$ cat config.mk
export PLATFORM = ihp-sg13g2
export DESIGN_NAME = alu_sequencer_flat
export DESIGN_NICKNAME = d
export VERILOG_FILES = /design/src/rtl/alu_sequencer_if.sv /design/src/rtl/alu_sequencer.sv /design/src/flat_wrapper.sv
export SDC_FILE = /design/constraint.sdc
export NUM_CORES = 1
export LEC_CHECK = 0
export ABC_AREA = 1
export BUFFER_PORTS_ARGS = -buffer_cell sg13g2_buf_1
export CORE_ASPECT_RATIO = 1.4
export CORE_UTILIZATION = 46
export CTS_BUF_LIST = sg13g2_buf_4 sg13g2_buf_8 sg13g2_buf_16
export DETAILED_ROUTE_END_ITERATION = 7
export PLACE_DENSITY = 0.63
export REMOVE_ABC_BUFFERS = 1
export SLEW_MARGIN = 20
export SYNTH_ARGS = -nofsm -noshare
export SYNTH_HDL_FRONTEND = slang
export SYNTH_SLANG_ARGS = --single-unit
$ cat constraint.sdc
create_clock -name iclock -period 2.4 [get_ports iclock]
set_input_delay 0.48 -clock iclock [delete_from_list [all_inputs] [get_ports iclock]]
set_output_delay 0.48 -clock iclock [all_outputs]
set_load 0.005 [all_outputs]
$ cat src/rtl/alu_sequencer_if.sv
// ---------------------------------------------------------------------------
// alu_sequencer_if
//   Bundles the instruction handshake, the ALU-facing operand/result bus and
//   the debug register-file read port of the ALU sequencer.
//
//   Instruction side : ivalid, oready, iop, ird, irs1, irs2
//   ALU side         : oin1, oin2, oiop (to ALU); ialu_out, iPSR (from ALU)
//   Status side      : oPSR, odone, oillegal
//   Debug side       : iraddr, ordata
//
//   The "slave" modport is the sequencer itself; "master" is the environment
//   (instruction source, ALU and debug reader) that talks to it.
// ---------------------------------------------------------------------------
interface alu_sequencer_if #(
    parameter int Bits = 12,
    parameter int Ops  = 4,
    parameter int Regs = 8,
    parameter int RA   = $clog2(Regs)
);
    logic            ivalid;
    logic            oready;
    logic [Ops-1:0]  iop;
    logic [RA-1:0]   ird;
    logic [RA-1:0]   irs1;
    logic [RA-1:0]   irs2;
    logic [Bits-1:0] oin1;
    logic [Bits-1:0] oin2;
    logic [Ops-1:0]  oiop;
    logic [Bits-1:0] ialu_out;
    logic [4:0]      iPSR;
    logic [4:0]      oPSR;
    logic            odone;
    logic            oillegal;
    logic [RA-1:0]   iraddr;
    logic [Bits-1:0] ordata;

    modport slave (
        input  ivalid, iop, ird, irs1, irs2, ialu_out, iPSR, iraddr,
        output oready, oin1, oin2, oiop, oPSR, odone, oillegal, ordata
    );

    modport master (
        output ivalid, iop, ird, irs1, irs2, ialu_out, iPSR, iraddr,
        input  oready, oin1, oin2, oiop, oPSR, odone, oillegal, ordata
    );
endinterface

$ cat src/rtl/alu_sequencer.sv
// ---------------------------------------------------------------------------
// alu_sequencer
//   Issue/writeback controller wrapped around a registered 12-bit ALU.
//   Accepts one instruction at a time, reads both operands from an internal
//   register file at accept, drives the ALU for exactly one cycle, then
//   captures the ALU result and flags, writing the result back to rd and the
//   flags to the architectural status register.
//
//   Ports:
//     iclock  - single clock shared with the ALU
//     ireset  - synchronous, active-high reset (also clears the register file)
//     bus     - alu_sequencer_if.slave: instruction handshake, ALU operand/
//               opcode outputs, ALU result/flag inputs, oPSR/odone/oillegal
//               status outputs and the combinational debug read port
// ---------------------------------------------------------------------------
module alu_sequencer #(
    parameter int Bits = 12,
    parameter int Ops  = 4,
    parameter int Regs = 8
) (
    input  logic           iclock,
    input  logic           ireset,
    alu_sequencer_if.slave bus
);
    localparam int RA = $clog2(Regs);

    localparam logic [Ops-1:0] OP_ADD  = 4'b0100;
    localparam logic [Ops-1:0] OP_MUL  = 4'b0101;
    localparam logic [Ops-1:0] OP_CMP  = 4'b0110;
    localparam logic [Ops-1:0] OP_SHF  = 4'b0111;
    localparam logic [Ops-1:0] OP_ROT  = 4'b1000;
    // The ALU does not decode this value, so it simply holds its last result.
    localparam logic [Ops-1:0] OP_NONE = 4'b0000;

    typedef enum logic [1:0] {
        IDLE,
        ISSUE,
        CAPTURE
    } state_t;

    state_t          state_q, state_d;
    logic [Ops-1:0]  op_q;
    logic [RA-1:0]   rd_q;
    logic [Bits-1:0] operandA_q;
    logic [Bits-1:0] operandB_q;
    logic [Bits-1:0] rf_q [Regs];
    logic [4:0]      psr_q;
    logic            done_q;
    logic            illegal_q;

    logic            readyInt;
    logic            legalOp;
    logic            accept;

    assign legalOp = (bus.iop == OP_ADD) || (bus.iop == OP_MUL) ||
                     (bus.iop == OP_CMP) || (bus.iop == OP_SHF) ||
                     (bus.iop == OP_ROT);
    assign accept  = bus.ivalid && readyInt;

    // State register.
    always_ff @(posedge iclock) begin
        if (ireset) begin
            state_q <= IDLE;
        end else begin
            state_q <= state_d;
        end
    end

    // Next-state logic: fixed three-cycle walk once a legal opcode is taken;
    // illegal opcodes never leave IDLE.
    always_comb begin
        state_d = state_q;
        case (state_q)
            IDLE:    if (accept && legalOp) state_d = ISSUE;
            ISSUE:   state_d = CAPTURE;
            CAPTURE: state_d = IDLE;
            default: state_d = IDLE;
        endcase
    end

    // Output logic: the ALU only sees a real opcode during ISSUE; oready is
    // forced low while reset is held.
    always_comb begin
        readyInt = 1'b0;
        bus.oin1 = '0;
        bus.oin2 = '0;
        bus.oiop = OP_NONE;
        case (state_q)
            IDLE:  readyInt = !ireset;
            ISSUE: begin
                bus.oin1 = operandA_q;
                bus.oin2 = operandB_q;
                bus.oiop = op_q;
            end
            default: ;
        endcase
    end

    // Datapath: operands are sampled from the register file at accept, so
    // they see the pre-edge contents even if rs == rd. Writeback, flag update
    // and the done pulse all land on the edge that leaves CAPTURE.
    always_ff @(posedge iclock) begin
        if (ireset) begin
            op_q       <= OP_NONE;
            rd_q       <= '0;
            operandA_q <= '0;
            operandB_q <= '0;
            psr_q      <= '0;
            done_q     <= 1'b0;
            illegal_q  <= 1'b0;
            for (int i = 0; i < Regs; i++) begin
                rf_q[i] <= '0;
            end
        end else begin
            done_q    <= 1'b0;
            illegal_q <= accept && !legalOp;
            if (accept && legalOp) begin
                op_q       <= bus.iop;
                rd_q       <= bus.ird;
                operandA_q <= rf_q[bus.irs1];
                operandB_q <= rf_q[bus.irs2];
            end
            if (state_q == CAPTURE) begin
                rf_q[rd_q] <= bus.ialu_out;
                psr_q      <= bus.iPSR;
                done_q     <= 1'b1;
            end
        end
    end

    assign bus.oready   = readyInt;
    assign bus.oPSR     = psr_q;
    assign bus.odone    = done_q;
    assign bus.oillegal = illegal_q;
    assign bus.ordata   = rf_q[bus.iraddr];
endmodule
$ cat src/flat_wrapper.sv
// flat-port wrapper written by rule: the top's interface ports become plain ports
module alu_sequencer_flat 
#(
    parameter int Bits = 12,
    parameter int Ops  = 4,
    parameter int Regs = 8
)
  (iclock, ireset, bus_ivalid, bus_iop, bus_ird, bus_irs1, bus_irs2, bus_ialu_out, bus_iPSR, bus_iraddr, bus_oready, bus_oin1, bus_oin2, bus_oiop, bus_oPSR, bus_odone, bus_oillegal, bus_ordata);
  alu_sequencer_if #(.Bits(Bits), .Ops(Ops), .Regs(Regs)) bus_i ();
  input  logic iclock;
  input  logic ireset;
  input wire logic [$bits(bus_i.ivalid)-1:0] bus_ivalid;
  input wire logic [$bits(bus_i.iop)-1:0] bus_iop;
  input wire logic [$bits(bus_i.ird)-1:0] bus_ird;
  input wire logic [$bits(bus_i.irs1)-1:0] bus_irs1;
  input wire logic [$bits(bus_i.irs2)-1:0] bus_irs2;
  input wire logic [$bits(bus_i.ialu_out)-1:0] bus_ialu_out;
  input wire logic [$bits(bus_i.iPSR)-1:0] bus_iPSR;
  input wire logic [$bits(bus_i.iraddr)-1:0] bus_iraddr;
  output wire logic [$bits(bus_i.oready)-1:0] bus_oready;
  output wire logic [$bits(bus_i.oin1)-1:0] bus_oin1;
  output wire logic [$bits(bus_i.oin2)-1:0] bus_oin2;
  output wire logic [$bits(bus_i.oiop)-1:0] bus_oiop;
  output wire logic [$bits(bus_i.oPSR)-1:0] bus_oPSR;
  output wire logic [$bits(bus_i.odone)-1:0] bus_odone;
  output wire logic [$bits(bus_i.oillegal)-1:0] bus_oillegal;
  output wire logic [$bits(bus_i.ordata)-1:0] bus_ordata;
  assign bus_i.ivalid = bus_ivalid;
  assign bus_i.iop = bus_iop;
  assign bus_i.ird = bus_ird;
  assign bus_i.irs1 = bus_irs1;
  assign bus_i.irs2 = bus_irs2;
  assign bus_i.ialu_out = bus_ialu_out;
  assign bus_i.iPSR = bus_iPSR;
  assign bus_i.iraddr = bus_iraddr;
  assign bus_oready = bus_i.oready;
  assign bus_oin1 = bus_i.oin1;
  assign bus_oin2 = bus_i.oin2;
  assign bus_oiop = bus_i.oiop;
  assign bus_oPSR = bus_i.oPSR;
  assign bus_odone = bus_i.odone;
  assign bus_oillegal = bus_i.oillegal;
  assign bus_ordata = bus_i.ordata;
  alu_sequencer #(.Bits(Bits), .Ops(Ops), .Regs(Regs)) u_core (.iclock(iclock), .ireset(ireset), .bus(bus_i));
endmodule
==> reports/metrics.cfg, run 1 <==
[power_and_ir_drop]
leakage_nw=1003
fin_total_pwr_mw=6.384
peakVddDrop_mv=18.55
powerDensity_nw_per_um2=340.5

[global_route]
grt_busiest_layer=Metal2
grt_pass1_wl_um=58910
grt_pass1_vias=8446
grtUsagemetal2_pct=25.58
metal3_usage_pct=17.40
overflow=0
grt_antenna_before_repair=0
grt_max_degree=17
grt_use_metal4_pct=0.3126
grt_util_all_layers_pct=10.64

[critical_path]
r2r_start=u_core.state_q[0]$_SDFFE_PP0P_
critical_path_class=input pin to output port
endpoint=bus_ordata[11]
cp_max_fo=8
endpoint_kind=output port
ff2ff_path_depth=8
worstSetupStartpointType=input pin
reg2reg_slack_ns=0.93
cp_data_arrival_time_ns=1.58
rr_endpoint=u_core.rf_q[2][9]$_SDFFCE_PN0P_
critPathLaunch=bus_iraddr[2]
cp.required_ns=1.92

[sta]
period_needed_ns=2.062
rsz0062_at_grt=no
fin_crit_sh_pct=85.93
fmax_mhz=484.9
max_slew.worst_pin.slew_ns=0.3086
drv_fanout=1
worst_clock_skew_ns=0.01092
finalSetupViolations=0
relSlewSlack_pct=87.69
finalSetupTns_ns=0
slew_violations=0
setup_ws_ns=0.3376
hold_ws_ns=0.2848
hold_viol_final=0

[logic_synthesis]
yosysWarnings=1
syn_avg_cell_area_um2=12.40
synth_seq_area_share_pct=41.97
synth-seq-cells=136
synth_top_cells_by_count=nand2_1, inv_1, dfrbpq_1
synthTopCellsByArea=dfrbpq_1, nand2_1, nand3_1
syn_inst=1280
synth_area_um2=15870
synth.top_cell.area_share_pct=41.97
yosysTopAreaCell=dfrbpq_1
synth_cell_types=21
ys.flop_type=dfrbpq_1
synthMostInstantiatedCell=nand2_1

[drt]
drt_iter0_drc=618
wl_per_cell_um=24.58
ant_nets=0
wl_um=38510
via_per_inst=5.628
dr.pass1.iters=4
vias=8819
post-route-drc-count=0

[placement]
dp_hpwl_um=29320
dp_slack_ns=0.3198
globalplace.congestion=0.4863
dp_cells=1510
place_area_um2=17200
port_buffers=83

[floorplan]
pin_count=84
start_util_pct=47.08
fp.coreArea_um2=33720
die_area_um2=48920
core.rowCount=57
die_h_um=254.8
die_w_um=192
tap_cells=0

[cts]
clockBufferDepth=3
postCtsSetupRepairBufs=0
cts_buffers=49
cts_resized=0
ctsHoldBuffers=0
clk_latency_ns=0.37
htreeDepth=5
cts_sinks=136
cts_tree=built
ctsRootBufferMaster=buf_8
cts.clk_slew.worst_paths_ns=0.02

[layout]
post-route-util_pct=55.61
layout-drive-gt1-share_pct=5.680
area.growth.synth_to_final_pct=18.10
multi_input_area_um2=7223
seq_area_um2=6662
n_fill_cell=2023
fin_cells=1567
final_cell_area_um2=18750
nets=1597
antennaDiodeCount=0

[worst_hold_path]
hp-class=flop to flop

[status]
violations=max-fanout violations
status=complete, but fails checks

[flow_run]
max_cap_violations=0

registers in the layout, indices dropped and copies added, names as in the netlist:
signal	cells
u_core.rf_q	96
u_core.operandB_q	12
u_core.bus.odone	1
u_core.operandA_q	12
u_core.bus.oPSR	5
u_core.state_q	2
u_core.op_q	4
u_core.rd_q	3
u_core.bus.oillegal	1
layout make-up:
class | instances | area share (%)
multi-input combinational | 887 | 38.53
clock buffer | 49 | 8.023
clock inverter | 8 | 0.2323
sequential | 136 | 35.54
inverter | 159 | 4.790
timing repair buffer | 192 | 7.626
tie | 136 | 5.265
where the power goes:
group | internal, mW | switching, mW
sequential | 3.11 | 0.00669
clock | 1.98 | 0.849
combinational | 0.136 | 0.300
how the worst min path moves through the flow:
stage,startpoint,to,depth (start not counted)
floorplan,u_core.rf_q[6][0]$_SDFFCE_PN0P_,u_core.rf_q[6][0]$_SDFFCE_PN0P_,2
global placement,u_core.bus.oPSR[2]$_SDFFE_PP0P_,u_core.bus.oPSR[2]$_SDFFE_PP0P_,2
detailed placement,u_core.bus.oPSR[3]$_SDFFE_PP0P_,u_core.bus.oPSR[3]$_SDFFE_PP0P_,2
CTS,bus_ird[2],u_core.rd_q[2]$_SDFFE_PP0P_,3
global route,bus_iPSR[4],u_core.bus.oPSR[4]$_SDFFE_PP0P_,3
finish,u_core.bus.oPSR[3]$_SDFFE_PP0P_,u_core.bus.oPSR[3]$_SDFFE_PP0P_,2
routing by layer:
layer   part of all wire (%)  wire length, µm
Metal2                    48            18370
Metal3                    46            17720
Metal4                   6.2             2391
Metal5                 0.073               28
critical path, cell delays in order:
cell and delay [ns]:
buf_1 0.17, buf_1 0.19, buf_1 0.14, buf_1 0.17, a21oi_1 0.11, o21ai_1 0.06, nand2_1 0.07, nor2_1 0.06
a21oi_1 0.04, buf_1 0.09
cells in the final DEF, fill, tap and decap left out:
master    Yosys  final
nand2_1     406    406
nor3_1        5      5
buf_16        0     16
buf_1        38    178
nand2b_1      1      1
nand3_1     126    126
buf_8        15     33
a22oi_1      12     12
o21ai_1     125    125
nor2_1       77     77
inv_1       147    155
nand2_2       8      8
nor2_2        5      5
nor2b_1      31     31
buf_2        34     12
dfrbpq_1    136    136
a21oi_1      90     90
tiehi         1    136
inv_2        11     11
nor3_2        1      1
inv_8         1      1
buf_4        10      2
logic make-up after synthesis:
logic type             count (synthesis)  synth area share, %
DFF                                  136                41.97
other                                  1              0.04572
and+or+nand+nor                      660                32.39
buffers and inverters                256                12.48
AOI/OAI and AO/OA                    227                13.11
(Power assumes the default switching activity.)
==> run 2, diff against run 1 <==
==> constraint.sdc (replaced) <==
create_clock -name iclock -period 2.4 [get_ports iclock]
set_input_delay 0.12 -clock iclock [delete_from_list [all_inputs] [get_ports iclock]]
set_output_delay 0.12 -clock iclock [all_outputs]
set_load 0.005 [all_outputs]
==> reports/metrics.cfg, run 2 (synthesis gave the netlist of run 1 again) <==
[status]
status=complete, but fails checks
violations=max-fanout violations

[placement]
dp_cells=1507  ; -0.20%
port_buffers=83  ; unchanged
dp_slack_ns=0.9698  ; +0.6500 ns
globalplace.congestion=0.4915  ; +1.1%
place_area_um2=17140  ; -0.34%
dp_hpwl_um=29390  ; +0.24%

[global_route]
grt_util_all_layers_pct=10.52  ; -0.12 points
grt_max_degree=17  ; unchanged
grt_antenna_before_repair=0  ; unchanged
grt_pass1_wl_um=58900  ; about the same
overflow=0  ; unchanged
grt_pass1_vias=8530  ; +0.99%

[sta]
hold_viol_final=0  ; unchanged
finalSetupTns_ns=0  ; unchanged
worst_clock_skew_ns=0.006754  ; -0.004168 ns
fmax_mhz=696.4  ; +44%
relSlewSlack_pct=89.15  ; +1.5 points
period_needed_ns=1.436  ; -0.6264 ns
rsz0062_at_grt=no
fin_crit_sh_pct=59.84  ; -26 points
slew_violations=0  ; unchanged
finalSetupViolations=0  ; unchanged
setup_ws_ns=0.9640  ; +0.6264 ns
hold_ws_ns=0.02768  ; -0.2571 ns
drv_fanout=1  ; unchanged
max_slew.worst_pin.slew_ns=0.2721  ; -0.03648 ns

[critical_path]
cp_max_fo=8  ; unchanged
path_common_cell=buf_1
cp_data_arrival_time_ns=1.32  ; -0.26 ns
endpoint_kind=output port
worstSetupStartpointType=input pin
crit_chain=buf_1 > inv_1 > buf_1 > buf_1 > a21oi_1 > o21ai_1 > nand2_1 > nor2_1 > a21oi_1 > buf_1
crit_slowest_cell=buf_1
critical_path_class=input pin to output port
max_stage_delay_ns=0.23  ; +0.04 ns
cp.required_ns=2.28  ; +0.36 ns

[drt]
post-route-drc-count=0  ; unchanged
route.top_layer_used=Metal5
wl_per_cell_um=23.97  ; -2.5%
ant_nets=0  ; unchanged
dr.pass1.iters=4  ; unchanged
metal2_length_um=18750  ; +2.0%
wl_um=37840  ; -1.7%
vias=8686  ; -1.5%
via_per_inst=5.501  ; -2.3%
dr_wl_metal4_um=1710  ; -28%
drt_iter0_drc=528  ; -15%
wl_metal3_um=17350  ; -2.0%

[cts]
postCtsSetupRepairBufs=0  ; unchanged
htreeDepth=5  ; unchanged
clockBufferDepth=3  ; unchanged
cts_buffers=49  ; unchanged
cts_sinks=136  ; unchanged
ctsRootBufferMaster=buf_8
cts_tree=built
cts.clk_slew.worst_paths_ns=0.03  ; about the same
clk_latency_ns=0.37  ; about the same
cts_resized=0  ; unchanged

[power_and_ir_drop]
fin_total_pwr_mw=6.384  ; about the same
leakage_nw=999.2  ; -0.36%
powerDensity_nw_per_um2=337.1  ; -0.99%
peakVddDrop_mv=7.951  ; -57%

[layout]
layout_commonest_cell=nand2_1
largest_register=u_core.rf_q
area.growth.synth_to_final_pct=19.28
nets=1609  ; +0.75%
antennaDiodeCount=0  ; unchanged
final_cell_mix=nand2_1, buf_1, inv_1
layout-drive-gt1-share_pct=4.750  ; -0.93 points
final_cell_area_um2=18940  ; +1.0%
largest_reg_flops=96  ; unchanged
top_regs=u_core.rf_q: 96 flops, u_core.operandA_q: 12 flops, u_core.operandB_q: 12 flops
fin_cells=1579  ; +0.77%
post-route-util_pct=56.16  ; +0.55 points

[floorplan]
fp.coreArea_um2=33720  ; unchanged
die_area_um2=48920  ; unchanged
die_h_um=254.8  ; unchanged
start_util_pct=47.08  ; unchanged
tap_cells=0  ; unchanged
die_w_um=192  ; unchanged
core.rowCount=57  ; unchanged
pin_count=84  ; unchanged

[worst_hold_path]
hp-class=input pin to flop

[flow_run]
max_cap_violations=0  ; unchanged

-- run 2: changes by cell type in the layout (fill, tap and decap cells not counted), sizes merged --
cell,before,now
buf,241,238
dlygate4sd3,0,15
-- run 2: timing repair --
action,in CTS,in global routing
hold buffers,15,0
hold endpoints to repair,22,0
setup endpoints to repair,0,0
-- run 2: path summary, 6_finish.rpt --
check | from | end | slack [ns] | cells after the start
min | bus_ialu_out[8] | u_core.rf_q[3][8]$_SDFFCE_PN0P_ | 0.03 | 3
max reg2reg | u_core.state_q[0]$_SDFFE_PP0P_ | u_core.rf_q[1][9]$_SDFFCE_PN0P_ | 0.99 | 8
max | bus_iraddr[2] | bus_ordata[8] | 0.96 | 10
min reg2reg | u_core.bus.oPSR[2]$_SDFFE_PP0P_ | u_core.bus.oPSR[2]$_SDFFE_PP0P_ | 0.28 | 2
-- run 2: power breakdown --
part	switching [mW]	internal, mW
registers	0.00647	3.11
logic	0.297	0.146
clock network	0.842	1.98
total	1.15	5.24
-- run 2: cell type report --
class | count | area (µm²)
Fill cell | 2009 | 14780
Inverter | 159 | 898.1
Timing Repair Buffer | 204 | 1617
Clock buffer | 49 | 1504
Tie cell | 136 | 987.0
Sequential cell | 136 | 6662
Clock inverter | 8 | 43.55
Multi-Input combinational cell | 887 | 7223
-- run 2: worst max-delay path: cells and delay by family --
family / cells / cell delay [ns]
and+or+nand+nor: 2 / 0.13
buffers and inverters: 5 / 0.86
AOI/OAI and AO/OA: 3 / 0.21
-- run 2: layer usage --
metal / global-route usage (%) / vias up
Metal5: 0 / -
Metal4: 0.07144 / 3
Metal3: 17.32 / 273
Metal1: - / 4583
Metal2: 25.38 / 3827
==> run 3, diff against run 2 <==
Clock period 2.4 ns to 1.4 ns, I/O delays scaled along.
==> reports/metrics.cfg, run 3 (synthesis gave the netlist of run 1 again) <==
[worst_hold_path]
hold_start=bus_ialu_out[11]
hp-class=input pin to flop
holdPathEnd=u_core.rf_q[2][11]$_SDFFCE_PN0P_
holdPathStages=3  ; unchanged

[layout]
antennaDiodeCount=0  ; unchanged
final_cell_mix=nand2_1, buf_1, inv_1
area.growth.synth_to_final_pct=23.25
nets=1650  ; +2.5%
largest_register=u_core.rf_q
largest_reg_flops=96  ; unchanged
top_regs=u_core.rf_q: 96 flops, u_core.operandA_q: 12 flops, u_core.operandB_q: 12 flops
layout-drive-gt1-share_pct=7.346  ; +2.6 points
layout_commonest_cell=nand2_1

[sta]
setup_ws_ns=0.1405  ; -0.8235 ns
finalSetupViolations=0  ; unchanged
worst_clock_skew_ns=0.006402  ; -0.0003515 ns
max_slew.worst_pin.slew_ns=0.2971  ; +0.02496 ns
fmax_mhz=794.0
fin_crit_sh_pct=89.97
slew_violations=0  ; unchanged
drv_fanout=1  ; unchanged
relSlewSlack_pct=88.15  ; -1.0 points
hold_viol_final=0  ; unchanged
period_needed_ns=1.260

[placement]
globalplace.congestion=0.4999  ; +1.7%
dp_slack_ns=0.1004  ; -0.8693 ns
dp_hpwl_um=30430  ; +3.5%
port_buffers=83  ; unchanged

[drt]
via_per_inst=5.584  ; +1.5%
wl_per_cell_um=24.46  ; +2.1%
ant_nets=0  ; unchanged
metal2_length_um=18650  ; -0.55%
post-route-drc-count=0  ; unchanged
dr.pass1.iters=5  ; +1
drt_iter0_drc=662  ; +25%
vias=9046  ; +4.1%
dr_wl_metal4_um=2425  ; +42%
wl_um=39630  ; +4.7%
wl_metal3_um=18430  ; +6.2%

[power_and_ir_drop]
leakage_nw=978.6  ; -2.1%
peakVddDrop_mv=25.01  ; +210%
fin_total_pwr_mw=11.05  ; +73%
powerDensity_nw_per_um2=565.0  ; +68%

[cts]
clockBufferDepth=3  ; unchanged
clk_latency_ns=0.37  ; about the same
cts.clk_slew.worst_paths_ns=0.03  ; about the same
cts_tree=built
cts_sinks=136  ; unchanged
ctsRootBufferMaster=buf_8
cts_buffers=49  ; unchanged
htreeDepth=5  ; unchanged

[floorplan]
fp.coreArea_um2=33720  ; unchanged
tap_cells=0  ; unchanged
start_util_pct=47.08  ; unchanged
die_w_um=192  ; unchanged
die_area_um2=48920  ; unchanged
pin_count=84  ; unchanged
core.rowCount=57  ; unchanged
die_h_um=254.8  ; unchanged

[global_route]
grt_pass1_wl_um=61020  ; +3.6%
overflow=0  ; unchanged
grt_pass1_vias=8864  ; +3.9%
grt_max_degree=17  ; unchanged
grt_util_all_layers_pct=10.99  ; +0.48 points
grt_antenna_before_repair=0  ; unchanged

[critical_path]
r2r_start=u_core.state_q[0]$_SDFFE_PP0P_
path_common_cell=buf_2
max_stage_delay_ns=0.21  ; -0.02 ns
cp_max_fo=8  ; unchanged
reg2reg_slack_ns=0.14  ; -0.85 ns
path_buf_inv=2  ; -3
rr_endpoint=u_core.rf_q[4][0]$_SDFFCE_PN0P_
critical_path_class=flop to flop
crit_slowest_cell=dfrbpq_1
cp_data_arrival_time_ns=1.51  ; +0.19 ns
cp_top_family=simple AND/OR/NAND/NOR gates
ff2ff_path_depth=7  ; -1
cp.required_ns=1.65  ; -0.63 ns
worstSetupStartpointType=flop
crit_chain=nand2b_1 > nor2_2 > buf_2 > nand3_1 > nand2_2 > buf_2 > o21ai_1
endpoint_kind=flop

[flow_run]
max_cap_violations=0  ; unchanged

[status]
violations=max-fanout violations
status=complete, but fails checks

run 3: final cells by class:
cell class / count / area (µm²)
timing repair buffer: 245 / 2243
clock inverter: 8 / 43.55
fill: 1933 / 14150
clock buffer: 49 / 1504
inverter: 159 / 898.1
sequential: 136 / 6662
multi-input combinational: 887 / 7227
tie: 136 / 987.0
run 3: power breakdown:
group / switching, mW / internal, mW / total [mW]
sequential: 0.0120 / 5.33 / 5.34
clock: 1.48 / 3.40 / 4.88
combinational: 0.536 / 0.299 / 0.835
run 3: per-layer routing:
layer | up-vias | part of all wire, % | global-route usage (%)
Metal5 | - | 0.33 | 0
Metal4 | 13 | 6.1 | 0.3572
Metal3 | 374 | 46 | 18.47
Metal2 | 3988 | 47 | 25.78
Metal1 | 4671 | - | -
run 3: through the flow:
step	setup TNS, ns	hold slack (ns)	util [%]	instances	cell area, µm²
global route	-0.002241	0.03075	58.03	1620	19560
finish	0	0.03667	58.03	1620	19560
floorplan	0	0.1227	-	1318	15770
CTS	0	0.01458	57.99	1619	19550
global placement	0	0.2754	52.18	1537	17590
detailed placement	0	0.2783	52.18	1537	17590
run 3: worst max-delay path by stage:
| stage | slack [ns] | cells after the start | endpoint | start |
|---|---|---|---|---|
| floorplan | 0.22 | 8 | u_core.op_q[2]$_SDFFE_PP0P_ | u_core.state_q[1]$_SDFFE_PP0P_ |
| global placement | 0.14 | 8 | u_core.rf_q[4][0]$_SDFFCE_PN0P_ | u_core.state_q[0]$_SDFFE_PP0P_ |
| detailed placement | 0.10 | 8 | u_core.rf_q[4][1]$_SDFFCE_PN0P_ | u_core.state_q[0]$_SDFFE_PP0P_ |
| CTS | 0.09 | 8 | u_core.rf_q[4][11]$_SDFFCE_PN0P_ | u_core.state_q[0]$_SDFFE_PP0P_ |
| global route | -0.002 | 7 | u_core.rf_q[4][4]$_SDFFCE_PN0P_ | u_core.state_q[0]$_SDFFE_PP0P_ |
| finish | 0.14 | 7 | u_core.rf_q[4][0]$_SDFFCE_PN0P_ | u_core.state_q[0]$_SDFFE_PP0P_ |
run 3: tightest hold or removal path, stage by stage:
cell	delay (ns)
buf_1	0.18
nand2_1	0.08
o21ai_1	0.04
run 3: what timing repair did:
action / CTS / global route
gates resized for setup: 0 / 2
endpoints found under the setup margin: 0 / 62
hold buffers: 25 / 0
setup buffers: 0 / 1
endpoints found under the hold margin: 59 / 0
